**src/rtl/reg_write_arbiter.sv**
```systemverilog
// reg_write_arbiter: shares the register-file write port between the in-order
// WB stage and an out-of-order MUL/DIV unit. MUL/DIV results are buffered in a
// small FIFO and drained into free port cycles. If the FIFO head keeps losing,
// the pipeline is stalled for one cycle. A scoreboard tracks pending MUL/DIV
// destinations for the hazard unit.
module reg_write_arbiter #(
  parameter int unsigned FIFO_DEPTH   = 2,
  parameter int unsigned STARVE_LIMIT = 4
) (
  input  logic        CLK,
  input  logic        RESET,
  input  logic        PIPE_WE,
  input  logic [4:0]  PIPE_ADDR,
  input  logic [31:0] PIPE_DATA,
  output logic        PIPE_STALL,
  input  logic        MD_ISSUE,
  input  logic [4:0]  MD_ISSUE_RD,
  input  logic        MD_VALID,
  input  logic [4:0]  MD_ADDR,
  input  logic [31:0] MD_DATA,
  output logic        MD_READY,
  output logic [31:0] BUSY,
  output logic        WRITE_ENABLE,
  output logic [4:0]  WRITE_ADDRESS,
  output logic [31:0] WRITE_DATA
);

  localparam int unsigned PW = $clog2(FIFO_DEPTH);
  localparam int unsigned CW = PW + 1;
  localparam int unsigned SW = $clog2(STARVE_LIMIT + 1);

  logic [4:0]    r_fifo_addr [FIFO_DEPTH];
  logic [31:0]   r_fifo_data [FIFO_DEPTH];
  logic [PW-1:0] r_wptr;
  logic [PW-1:0] r_rptr;
  logic [CW-1:0] r_count;
  logic [SW-1:0] r_starve;
  logic          r_stall;
  logic [31:0]   r_busy;

  logic          w_empty;
  logic          w_full;
  logic          w_push;
  logic          w_pop;
  logic          w_pipe_req;
  logic          w_fifo_win;
  logic          w_pipe_win;
  logic [4:0]    w_head_addr;
  logic [31:0]   w_head_data;
  logic [31:0]   w_set;
  logic [31:0]   w_clr;

  assign w_empty     = (r_count == '0);
  assign w_full      = (r_count == CW'(FIFO_DEPTH));
  assign w_head_addr = r_fifo_addr[r_rptr];
  assign w_head_data = r_fifo_data[r_rptr];

  // Pipeline requests are masked during reset so the port is idle immediately.
  assign w_pipe_req  = PIPE_WE && (PIPE_ADDR != 5'd0) && !RESET;
  // During a stall cycle the FIFO head owns the port regardless of PIPE_WE.
  assign w_fifo_win  = !w_empty && (r_stall || !w_pipe_req);
  assign w_pipe_win  = w_pipe_req && !w_fifo_win;
  assign w_pop       = w_fifo_win;
  // x0 results complete the handshake but are dropped.
  assign w_push      = MD_VALID && !w_full && (MD_ADDR != 5'd0);

  assign MD_READY    = !w_full;
  assign PIPE_STALL  = r_stall;
  assign BUSY        = r_busy;

  // Write-port mux: route the arbitration winner to the register file.
  always_comb begin
    WRITE_ENABLE  = 1'b0;
    WRITE_ADDRESS = '0;
    WRITE_DATA    = '0;
    if (w_fifo_win) begin
      WRITE_ENABLE  = 1'b1;
      WRITE_ADDRESS = w_head_addr;
      WRITE_DATA    = w_head_data;
    end else if (w_pipe_win) begin
      WRITE_ENABLE  = 1'b1;
      WRITE_ADDRESS = PIPE_ADDR;
      WRITE_DATA    = PIPE_DATA;
    end
  end

  // Scoreboard set/clear vectors for this cycle.
  always_comb begin
    w_set = '0;
    w_clr = '0;
    if (MD_ISSUE && (MD_ISSUE_RD != 5'd0)) w_set[MD_ISSUE_RD] = 1'b1;
    if (w_pop)                              w_clr[w_head_addr] = 1'b1;
  end

  // FIFO storage: contents need no reset, validity comes from r_count.
  always_ff @(posedge CLK) begin
    if (w_push) begin
      r_fifo_addr[r_wptr] <= MD_ADDR;
      r_fifo_data[r_wptr] <= MD_DATA;
    end
  end

  // FIFO pointers and occupancy.
  always_ff @(posedge CLK or posedge RESET) begin
    if (RESET) begin
      r_wptr  <= '0;
      r_rptr  <= '0;
      r_count <= '0;
    end else begin
      if (w_push) r_wptr <= r_wptr + PW'(1);
      if (w_pop)  r_rptr <= r_rptr + PW'(1);
      case ({w_push, w_pop})
        2'b10:   r_count <= r_count + CW'(1);
        2'b01:   r_count <= r_count - CW'(1);
        default: r_count <= r_count;
      endcase
    end
  end

  // Pending-write scoreboard; a same-cycle set overrides a clear.
  always_ff @(posedge CLK or posedge RESET) begin
    if (RESET) begin
      r_busy <= '0;
    end else begin
      r_busy <= ((r_busy & ~w_clr) | w_set) & 32'hFFFF_FFFE;
    end
  end

  // Starvation counter and one-cycle pipeline stall.
  always_ff @(posedge CLK or posedge RESET) begin
    if (RESET) begin
      r_starve <= '0;
      r_stall  <= 1'b0;
    end else begin
      if (w_empty || w_pop) begin
        r_starve <= '0;
      end else if (r_starve != SW'(STARVE_LIMIT)) begin
        r_starve <= r_starve + SW'(1);
      end
      r_stall <= !w_empty && !w_pop && !r_stall &&
                 (r_starve == SW'(STARVE_LIMIT - 1));
    end
  end

endmodule

```
**config.mk**
```make
export PLATFORM = asap7
export DESIGN_NAME = reg_write_arbiter
export DESIGN_NICKNAME = d
export VERILOG_FILES = /design/src/rtl/reg_write_arbiter.sv
export SDC_FILE = /design/constraint.sdc
export NUM_CORES = 1
export LEC_CHECK = 0
export ABC_AREA = 1
export BUFFER_PORTS_ARGS = -buffer_cell BUFx2_ASAP7_75t_R
export CORE_MARGIN = 2
export CORE_UTILIZATION = 55
export CORNER = BC
export CTS_CLUSTER_SIZE = 40
export DETAILED_ROUTE_END_ITERATION = 6
export GPL_TIMING_DRIVEN = 0
export PLACE_DENSITY = 0.93
export SETUP_SLACK_MARGIN = 10.0
export SLEW_MARGIN = 15
export SYNTH_ARGS = -nofsm -noshare
export SYNTH_HDL_FRONTEND = slang
export SYNTH_SLANG_ARGS = --single-unit
export TNS_END_PERCENT = 100
```
**constraint.sdc**
```tcl
# times in ps, capacitances in fF
create_clock -name CLK -period 330 [get_ports CLK]
set_input_delay 66 -clock CLK [delete_from_list [all_inputs] [get_ports CLK]]
set_output_delay 66 -clock CLK [all_outputs]
set_load 5 [all_outputs]
```
# After elaboration in Yosys (flattened, before gate mapping)
# Memories as Yosys holds them, arrays and structs flattened.
# Cells that the tools add are included.
# op_classes
magnitude_cmp	4
mux	17
reduce_logical	26
addsub	5
n_eq_ne	5
bitwise_logic	3
# op_table
operator	n
$mux W32	4
$and A32 B32 Y32	1
$not A32 Y32	1
$or A32 B32 Y32	1
$reduce_bool A5 Y1	3
$logic_and A1 B1 Y1	12
$lt A5 B6 Y1 const B	2
$demux W1 S5	2
$ge A5 B1 Y1 const B	2
$mux W5	2
$logic_not A1 Y1	6
$mux W1	6
$mux W3	2
$eq A2 B2 Y1 const B	2
$pmux W2 S2	1
$reduce_bool A2 Y1	2
$add A3 B1 Y3 const B	1
$eq A3 B2 Y1 const B	1
$ne A3 B3 Y1 const B	1
$add A1 B1 Y1 const B	2
$add A2 B1 Y2 const B	1
$eq A2 B1 Y1 const B	1
$logic_not A2 Y1	1
$logic_or A1 B1 Y1	2
$sub A2 B1 Y2 const B	1
# totals
out_inout_bits	72
word_cells	68
ramBits	74
reg_bits	39
mem_count	2
# memory_table
memory	depth	width	read_ports	rd_ports_with_merged_regs	write_ports	line	source
r_fifo_data	2	32	1	0	1	33	logic [31:0] r_fifo_data [FIFO_DEPTH];
r_fifo_addr	2	5	1	0	1	32	logic [4:0] r_fifo_addr [FIFO_DEPTH];

# Logic depth before layout (Yosys ltp)
# Gate-level depths: netlist (run 1).
# logic_depth
depth_word	10
depth_mapped	10
mapped_depth_nobuf	8

# Least setup slack after synthesis (run 1)
# OpenSTA, ideal clock, no wires.
# synth_path
path_type	input-to-output
start	in RESET
end	out WRITE_DATA[10]
arrival_ps	232.0
cell_stages	7
path_slack_ps	32.0
cell_sequence	INVx3 > NAND2x1 > AOI21x1 > AOI21x1 > NOR2x2 > BUFx2 > AO22x1
# synth_via
elab_chain_cells	9
# synth_lines
item	line	source
from (decl)	11	input logic RESET,
$logic_not A1 Y1 (no source line) *	n/a	
$logic_and A1 B1 Y1 *	59	assign w_pipe_req = PIPE_WE && (PIPE_ADDR != 5'd0) && !RESET;
$logic_not A1 Y1	61	assign w_fifo_win = !w_empty && (r_stall || !w_pipe_req);
$logic_or A1 B1 Y1	61	
$logic_and A1 B1 Y1	61	
$logic_not A1 Y1	62	assign w_pipe_win = w_pipe_req && !w_fifo_win;
$logic_and A1 B1 Y1	62	
$mux W32	80	end else if (w_pipe_win) begin
$mux W32 *	76	if (w_fifo_win) begin
to (decl)	25	output logic [31:0] WRITE_DATA
# Mark *: on every way between the ends. The rest lies on a longest branch, timed or not.

# Final worst setup path (run 1)
# layout_path
start	in RESET
end	out WRITE_ADDRESS[3]
# layout_via
elab_chain_cells	9
# layout_lines
item	line	source
$logic_not A1 Y1 (no source line) *	n/a	
$logic_and A1 B1 Y1 *	59	
$logic_not A1 Y1	61	
$logic_or A1 B1 Y1	61	
$logic_and A1 B1 Y1	61	
$logic_not A1 Y1	62	
$logic_and A1 B1 Y1	62	
$mux W5	80	
$mux W5 *	76	
to (decl)	24	output logic [4:0] WRITE_ADDRESS,
# Marked as above.

==> impl_metrics.env, run 1 <==
export IMPL_min_path_type="input pin to async pin"
export IMPL_routed_wl_mm=2.078
export IMPL_syn_inst=650
export IMPL_yosys_area_share_adder_pct=0
export IMPL_reg2regPathDepth=6
export IMPL_synth_comb_area_leader="compound AO/OA/AOI/OAI gates"
export IMPL_syn_area_sq_um=84.91
export IMPL_io_buffers=154
export IMPL_finalSetupViolCount=0
export IMPL_die_w_um=16.43
export IMPL_yosysTopAreaCell="DFFHQNx1"
export IMPL_fin_cells=967
export IMPL_coreArea_sq_um=150.2
export IMPL_fp_dieH_um=16.43
export IMPL_antenna_left=0
export IMPL_worstSetupStartpoint="RESET"
export IMPL_syn_avg_cell_area_sq_um=0.1306
export IMPL_worstPathMaxFanout=40
export IMPL_drc=0
export IMPL_drive_above_1_share_pct=32.61
export IMPL_cpMaxStageDelayCell="AO22x1"
export IMPL_synthSimpleGateAreaFrac_pct=20.47
export IMPL_period_minus_slack_ps=315.0
export IMPL_wl_m3_um=956
export IMPL_required_ps=264
export IMPL_yosys_top_cells_area="DFFHQNx1 25%, DFFASRHQNx1 17%, OAI21x1 8.4%"
export IMPL_crit_buf_inv=5
export IMPL_dp_hpwl_mm=1.590
export IMPL_antennaDiodeCount=0
export IMPL_placed_cells=932
export IMPL_rows=45
export IMPL_peakVddDrop_mv=8.633
export IMPL_timing_rr_start="r_rptr"
export IMPL_grtUsageTotal_pct=9.306
export IMPL_async_reset_ff_share_pct=34.51
export IMPL_seq_area_frac_synth_pct=42.82
export IMPL_m4_length_um=238
export IMPL_synth_seq_cells=113
export IMPL_synth_commonest_cells="88 x INVx1, 74 x DFFHQNx1, 71 x AO21x1"
export IMPL_h_tree_depth=4
export IMPL_synth_compound_area_share_pct=26.65
export IMPL_timing_rr_end="BUSY[17]"
export IMPL_ios=156
export IMPL_clkTransAtPathRegs_ps=11
export IMPL_yosysMostFrequentCell="INVx1"
export IMPL_hold_buffers=0
export IMPL_skew_ps=3.674
export IMPL_synthXorXnorAreaFrac_pct=0.9444
export IMPL_m2Wirelength_um=697
export IMPL_wl_per_cell_um=2.149
export IMPL_powerDensity_nw_per_um2=35390
export IMPL_relSlewSlack_pct=76.15
export IMPL_cap_violations=0
export IMPL_cts_buffers=17
export IMPL_finalPower_mw=3.784
export IMPL_avgViaCountPerCell=6.921
export IMPL_r2r_slack_ps=117
export IMPL_setup_ws_ps=15.01
export IMPL_drv_slew=0
export IMPL_rsz0062_at_grt="yes"
export IMPL_path_cells="BUFx2 -> INVx8 -> NAND2x1 -> AOI21x1 -> AOI21x1 -> BUFx3 -> BUFx3 -> AO22x1 -> BUFx2"
export IMPL_cpLargestDelayFamily="buffers and inverters"
export IMPL_max_stage_delay_ps=25
export IMPL_grt_pass1_wl_mm=3.154
export IMPL_fp_dieArea_sq_um=269.8
export IMPL_synthDominantCellAreaShare_pct=25.41
export IMPL_start_util_pct=56.52
export IMPL_fmax_mhz=3175
export IMPL_vias=6693
export IMPL_ys_warn_count=1
export IMPL_dp_slack_ps=-36.71
export IMPL_worst_setup_path_end_kind="primary output"
export IMPL_clk_path_buf_depth=2
export IMPL_syn2layout_area_growth_pct=25.93
export IMPL_arrival_ps=249
export IMPL_globalplace_congestion=0.6014
export IMPL_worstSetupPathType="input pin to primary output"
export IMPL_clock_sinks=113
export IMPL_ys_flop_type="DFFHQNx1"
export IMPL_post_synth_num_cell_types=31
export IMPL_finalCritPeriodShare_pct=95.45
export IMPL_grt_overflow=0
export IMPL_leakage_nw=57.88
export IMPL_critPathLaunchType="input pin"
export IMPL_hold_violations=0
export IMPL_grt_pass1_vias=6079
export IMPL_grt_max_degree=41
export IMPL_worstMarginPinSlew_ps=76.32
export IMPL_root_buffer="BUFx4"
export IMPL_insertion_delay_ps=62
export IMPL_fill_cells=701
export IMPL_outcome="complete, no violations"
export IMPL_nets=949
export IMPL_drt_pass1_iter_count=3
export IMPL_drt_iter0_drc=144
export IMPL_cts_tree="done"
cell families (layout without fill, tap and decap cells):
family / after synthesis / in the layout
buf+inv: 127 / 316
other cells: 2 / 40
flops: 113 / 113
compound gates: 212 / 212
simple gates: 191 / 191
xor+xnor: 5 / 5
how the worst max path moves through the flow:
stage | cells after the start | slack, ps | endpoint
after detailed placement | 9 | -37 | WRITE_DATA[11]
after global placement | 9 | -35 | WRITE_DATA[11]
after global routing | 9 | 9 | WRITE_ADDRESS[2]
final | 9 | 15 | WRITE_ADDRESS[3]
after CTS | 7 | 8 | WRITE_DATA[10]
after floorplan | 7 | 32 | WRITE_DATA[10]
layer usage:
| layer | track usage [%] | share of wire [%] |
|---|---|---|
| M2 | 19.54 | 34 |
| M3 | 18.00 | 46 |
| M4 | 3.345 | 11 |
| M5 | 4.808 | 9.0 |
| M6 | 0 | 0 |
| M7 | 0 | 0 |
state kept, by name (all words and copies together) (netlist names):
| name | count |
|---|---|
| r_fifo_data | 64 |
| BUSY | 31 |
| r_fifo_addr | 10 |
| r_starve | 3 |
| r_count | 2 |
| PIPE_STALL | 1 |
| r_rptr | 1 |
| r_wptr | 1 |
power breakdown:
group	leakage (nW)	internal, mW	switching (mW)
clock network	5.57	0.480	0.227
registers	15.5	0.939	0.126
logic	36.8	0.828	1.19
timing repair:
action,in CTS,in global routing
endpoints found under the setup margin,37,37
hold endpoints to repair,0,0
pin swaps,1,0
resized for setup,4,7
setup buffers,3,1
gates cloned,0,0
cells in the final DEF, fill, tap and decap left out:
master and count:
OAI21x1 61, OR3x1 7, AND3x1 42, BUFx10 16
AO22x1 37, INVx3 3, BUFx6f 4, BUFx3 10
AO21x1 71, AND4x1 1, NOR2x2 1, BUFx12 4
AOI21x1 4, NAND2x2 3, NOR2x1 48, BUFx4 1
BUFx4f 3, INVx5 1, XNOR2x2 2, NOR3x1 1
OR5x1 1, BUFx2 178, INVx1 88, DFFHQNx1 74
TIELOx1 1, INVx8 1, TIEHIx1 39, OR4x1 7
AND2x2 9, OA21x2 39, NAND3x1 3, DFFASRHQNx1 39
BUFx12f 4, BUFx24 2, NAND2x1 67, INVx2 1
XOR2x2 3, OR2x2 1
final cells by class:
class	instances	area, sq um	area share [%]
multi-input cells	408	40.81	38.16
flip-flops and latches	113	36.36	34.01
repair buffers	158	11.58	10.83
clock buffers	27	5.599	5.236
inverters	90	4.053	3.791
plain buffers	37	3.835	3.586
well taps	90	2.624	2.454
tie cells	40	1.750	1.636
clock inverters	4	0.3208	0.3000
metrics by stage:
step	area (sq um)	utilization [%]	TNS (ps)	hold WS, ps
after floorplan	86.58	-	0	43.45
after global placement	100.4	66.84	-1056	43.99
after detailed placement	100.4	66.84	-1131	44.40
after CTS	106.7	70.99	0	17.34
after global routing	106.9	71.17	0	14.64
final	106.9	71.17	0	13.51
Note: power is estimated with default switching activity, not from simulation.
==> inputs of run 2 (changes only) <==
--- a/config.mk
+++ b/config.mk
@@ -16,2 +16,3 @@
 export PLACE_DENSITY = 0.93
+export REMOVE_ABC_BUFFERS = 1
 export SETUP_SLACK_MARGIN = 10.0
--- a/constraint.sdc
+++ b/constraint.sdc
@@ -4,2 +4,2 @@
 set_output_delay 66 -clock CLK [all_outputs]
-set_load 5 [all_outputs]
+set_load 0.5 [all_outputs]
==> run 2 against run 1 <==
Clock-buffer cell count down 4. Highest routed layer unchanged. Critical path depth down 3. Via count down 2.9%. Critical endpoint is now WRITE_DATA[27]. Critical path type is now flop to primary output.
==> impl_metrics.env, run 2 (synthesis results as in run 1) <==
export IMPL_outcome="complete, no violations"
export IMPL_worstSetupPathType="flop to primary output"
export IMPL_required_ps=264
export IMPL_grtUsageTotal_pct=8.851
export IMPL_hold_violations=0
export IMPL_peakVddDrop_mv=8.818
export IMPL_grt_max_degree=45
export IMPL_holdWs_ps=13.09
export IMPL_routed_wl_mm=1.983
export IMPL_io_buffers=154
export IMPL_clk_path_buf_depth=2
export IMPL_vias=6498
export IMPL_h_tree_depth=4
export IMPL_avgViaCountPerCell=6.862
export IMPL_clock_sinks=113
export IMPL_cap_violations=0
export IMPL_fmax_mhz=3171
export IMPL_grt_pass1_vias=6074
export IMPL_finalPower_mw=3.453
export IMPL_insertion_delay_ps=60
export IMPL_leakage_nw=56.14
export IMPL_largest_register_ffs=64
export IMPL_antenna_left=0
export IMPL_reg2regPathDepth=7
export IMPL_critPathCapture="WRITE_DATA[27]"
export IMPL_grt_overflow=0
export IMPL_dp_hpwl_mm=1.409
export IMPL_globalplace_congestion=0.5531
export IMPL_dpl_cell_area_sq_um=97.83
export IMPL_finalCritPeriodShare_pct=95.57
export IMPL_fp_dieArea_sq_um=269.8
export IMPL_period_minus_slack_ps=315.4
export IMPL_clkTransAtPathRegs_ps=10
export IMPL_largest_register="r_fifo_data"
export IMPL_hold_buffers=0
export IMPL_ios=156
export IMPL_worstMarginPinSlew_ps=162.5
export IMPL_fin_area_sq_um=105.5
export IMPL_min_path_type="input pin to async pin"
export IMPL_timing_rr_end="r_fifo_addr[1][4]"
export IMPL_fill_cells=724
export IMPL_rows=45
export IMPL_finalSetupTns_ps=0
export IMPL_start_util_pct=56.52
export IMPL_cts_tree="done"
export IMPL_skew_ps=3.461
export IMPL_root_buffer="BUFx4"
export IMPL_r2r_slack_ps=19
export IMPL_cts_buffers=17
export IMPL_antennaDiodeCount=0
export IMPL_drt_pass1_iter_count=4
export IMPL_worstPathMaxFanout=28
export IMPL_drc=0
export IMPL_drv_slew=0
export IMPL_drive_above_1_share_pct=30.92
export IMPL_worstSetupStartpoint="r_count[1]"
export IMPL_drt_iter0_drc=117
export IMPL_rsz0062_at_grt="yes"
export IMPL_timing_rr_start="r_count[1]"
export IMPL_syn2layout_area_growth_pct=24.24
export IMPL_relSlewSlack_pct=49.21
export IMPL_layout_common_cells="155 x BUFx2, 88 x INVx1, 74 x DFFHQNx1"
export IMPL_nets=928
export IMPL_final_common_cell="BUFx2"
export IMPL_powerDensity_nw_per_um2=32730
export IMPL_finalSetupViolCount=0
export IMPL_worst_setup_path_end_kind="primary output"
export IMPL_critPathLaunchType="flop"
export IMPL_die_w_um=16.43
export IMPL_grt_pass1_wl_mm=3.038
export IMPL_coreArea_sq_um=150.2
export IMPL_fp_dieH_um=16.43
export IMPL_wl_per_cell_um=2.094
export IMPL_arrival_ps=249
## run 2: metal layers
layer  up-vias  global-route usage, %  routed length, um
M7           -                      0                  0
M6           0                      0                  0
M4          93                  5.010                285
M2        3432                  18.27                676
M3         469                  16.92                914
M1        2504                      -                  -
M5           0                  3.332                106
## run 2: area by class of cell
cell class                      instances  area [sq um]  share of cell area, %
Multi-Input combinational cell        411         41.19                  39.04
Sequential cell                       113         36.36                  34.47
Timing Repair Buffer                  171         13.47                  12.77
Clock buffer                           23         5.307                  5.030
Inverter                               90         4.053                  3.842
Tap cell                               90         2.624                  2.488
Tie cell                               40         1.750                  1.658
Clock inverter                          9        0.7436                 0.7048
## run 2: through the flow
step           utilization (%)  setup slack (ps)  instances
2_1_floorplan                -            -55.08        651
3_3_place_gp             64.40            -113.0        895
3_5_place_dp             65.11            -58.12        900
4_1_cts                  69.69             9.469        940
5_1_grt                  70.22             7.865        947
6_report                 70.22             14.60        947
## run 2: worst min path at each step
stage	slack [ps]	endpoint	startpoint
floorplan	43	BUSY[30]	BUSY[30]
global placement	44	BUSY[30]	BUSY[30]
detailed placement	44	r_fifo_data[0][14]	r_fifo_data[0][14]
CTS	16	r_fifo_data[1][21]	MD_DATA[21]
global route	13	r_count[0]	RESET
finish	13	r_count[0]	RESET
## run 2: worst max-delay path, cell delays in order (launching register included)
cell and delay, ps:
DFFASRHQNx1 52, AND2x2 26, AOI21x1 28, BUFx3 21, BUFx12 18, AO22x1 21
BUFx2 13
## run 2: repair_timing
item,in CTS,in global routing
pin swaps,3,3
cloned,2,1
setup buffers,6,6
endpoints found under the setup margin,74,55
resized for setup,3,3
## run 2: report_power, final
group	leakage [nW]	switching, mW	internal, mW
combinational	34.9	0.849	0.808
clock	5.70	0.241	0.473
sequential	15.5	0.143	0.938
==> inputs of run 3 (changes only) <==
- CORE_MARGIN: 2 -> 1
- PLACE_DENSITY: 0.93 -> default
- PLACE_DENSITY_LB_ADDON: default -> 0.2
==> run 3 against run 2 <==
Sequential power about the same. Non-clock buffer count down 4. Critical path depth up 2. First-iteration DRC count down 17%. Design area down 1.4%. Hold slack better by 3.6 ps. Critical path type is now input pin to primary output.
==> impl_metrics.env, run 3 (synthesis results as in run 1) <==
export IMPL_antenna_left=0
export IMPL_clkTransAtPathRegs_ps=11
export IMPL_holdWs_ps=16.67
export IMPL_routed_wl_mm=1.848
export IMPL_r2r_slack_ps=21
export IMPL_worst_setup_path_end_kind="primary output"
export IMPL_drc=0
export IMPL_max_stage_delay_ps=30
export IMPL_powerDensity_nw_per_um2=31770
export IMPL_worstPathMaxFanout=40
export IMPL_drive_above_1_share_pct=30.28
export IMPL_clock_sinks=113
export IMPL_root_buffer="BUFx4"
export IMPL_worstMarginPinSlew_ps=169.7
export IMPL_grt_overflow=0
export IMPL_outcome="complete, no violations"
export IMPL_min_path_type="input pin to async pin"
export IMPL_drv_slew=0
export IMPL_dp_slack_ps=-53.15
export IMPL_drt_pass1_iter_count=4
export IMPL_arrival_ps=247
export IMPL_cts_buffers=17
export IMPL_finalCritPeriodShare_pct=94.75
export IMPL_hold_violations=0
export IMPL_fmax_mhz=3198
export IMPL_path_cells="BUFx2 -> INVx4 -> NAND2x1 -> AOI21x1 -> AOI21x1 -> BUFx12 -> AO22x1 -> BUFx2"
export IMPL_hold_buffers=0
export IMPL_dpl_cell_area_sq_um=97.95
export IMPL_required_ps=264
export IMPL_relSlewSlack_pct=46.98
export IMPL_grtUsageTotal_pct=10.89
export IMPL_finalSetupViolCount=0
export IMPL_die_w_um=14.43
export IMPL_globalplace_congestion=0.5496
export IMPL_coreArea_sq_um=150.2
export IMPL_timing_rr_start="r_count[1]"
export IMPL_multiInputGateArea_sq_um=41.19
export IMPL_fill_cells=788
export IMPL_final_common_cell="BUFx2"
export IMPL_dp_hpwl_mm=1.273
export IMPL_setup_ws_ps=17.32
export IMPL_drt_iter0_drc=97
export IMPL_vias=6467
export IMPL_period_minus_slack_ps=312.7
export IMPL_cts_tree="done"
export IMPL_critPathLaunchType="input pin"
export IMPL_nets=924
export IMPL_start_util_pct=56.52
export IMPL_rsz0062_at_grt="yes"
export IMPL_fp_dieArea_sq_um=208.1
export IMPL_clk_path_buf_depth=2
export IMPL_post_route_util_pct=69.22
export IMPL_peakVddDrop_mv=6.627
export IMPL_largest_register_ffs=64
export IMPL_insertion_delay_ps=63
export IMPL_fp_dieH_um=14.43
export IMPL_h_tree_depth=4
export IMPL_io_buffers=154
export IMPL_regArea_sq_um=36.36
export IMPL_rows=45
export IMPL_skew_ps=5.708
export IMPL_leakage_nw=54.60
export IMPL_syn2layout_area_growth_pct=22.48
export IMPL_ios=156
export IMPL_fin_area_sq_um=104.0
export IMPL_timing_rr_end="r_fifo_data[1][30]"
export IMPL_avgViaCountPerCell=6.865
export IMPL_largest_register="r_fifo_data"
export IMPL_reg2regPathDepth=7
export IMPL_cap_violations=0
export IMPL_grt_pass1_vias=6308
export IMPL_wl_per_cell_um=1.962
export IMPL_grt_max_degree=45
export IMPL_antennaDiodeCount=0
export IMPL_layout_common_cells="156 x BUFx2, 90 x INVx1, 74 x DFFHQNx1"
export IMPL_cpMaxStageDelayCell="BUFx12"
export IMPL_grt_pass1_wl_mm=2.919
export IMPL_worstSetupPathType="input pin to primary output"
-- run 3: what timing repair did --
action,in CTS,in global routing
gates cloned,2,1
gates resized for setup,3,0
pin swaps,3,2
setup buffers,1,6
endpoints found under the setup margin,74,74
-- run 3: critical path: cells and delay by family --
kind	cells	cell delay, ps
AO/OA/AOI/OAI	3	66
buffers and inverters	4	84
AND/OR/NAND/NOR	1	17
-- run 3: report_power, final --
part           switching (mW)  internal (mW)
sequential              0.142          0.939
clock                   0.213          0.377
combinational           0.838          0.795
total                    1.19           2.11
-- run 3: per-layer routing --
metal / share of wire [%] / track usage, % / wire length, um / vias to the layer above
M1: - / - / - / 2495
M2: 35 / 22.11 / 651 / 3458
M3: 48 / 21.81 / 896 / 416
M4: 11 / 5.224 / 211 / 96
M5: 4.8 / 4.322 / 88 / 2
M6: 0 / 0 / 0 / 0
M7: 0 / 0 / 0 / -
-- run 3: worst max path at each step --
stage | end | slack (ps) | depth (start not counted) | startpoint
2_1_floorplan | WRITE_ADDRESS[2] | -55 | 3 | r_rptr
6_report | WRITE_DATA[23] | 17 | 8 | RESET
3_3_place_gp | WRITE_ADDRESS[2] | -106 | 4 | r_rptr
5_1_grt | WRITE_DATA[6] | 7 | 6 | r_count[0]
3_5_place_dp | WRITE_DATA[13] | -53 | 8 | RESET
4_1_cts | WRITE_DATA[13] | 12 | 5 | r_count[0]
-- run 3: per-stage QoR --
stage | cells | power [mW] | setup TNS, ps
after floorplan | 651 | 2.314 | -2155
after global placement | 895 | 2.673 | -7740
after detailed placement | 901 | 2.697 | -3111
after CTS | 935 | 3.292 | 0
after global routing | 942 | 3.420 | 0
final | 942 | 3.304 | 0
-- run 3: area by class of cell --
type | instances | area share [%]
Timing Repair Buffer | 167 | 12.70
Multi-Input combinational cell | 411 | 39.60
Sequential cell | 113 | 34.96
Tap cell | 90 | 2.523
Clock buffer | 26 | 4.388
Tie cell | 40 | 1.682
Clock inverter | 5 | 0.2944
Inverter | 90 | 3.841
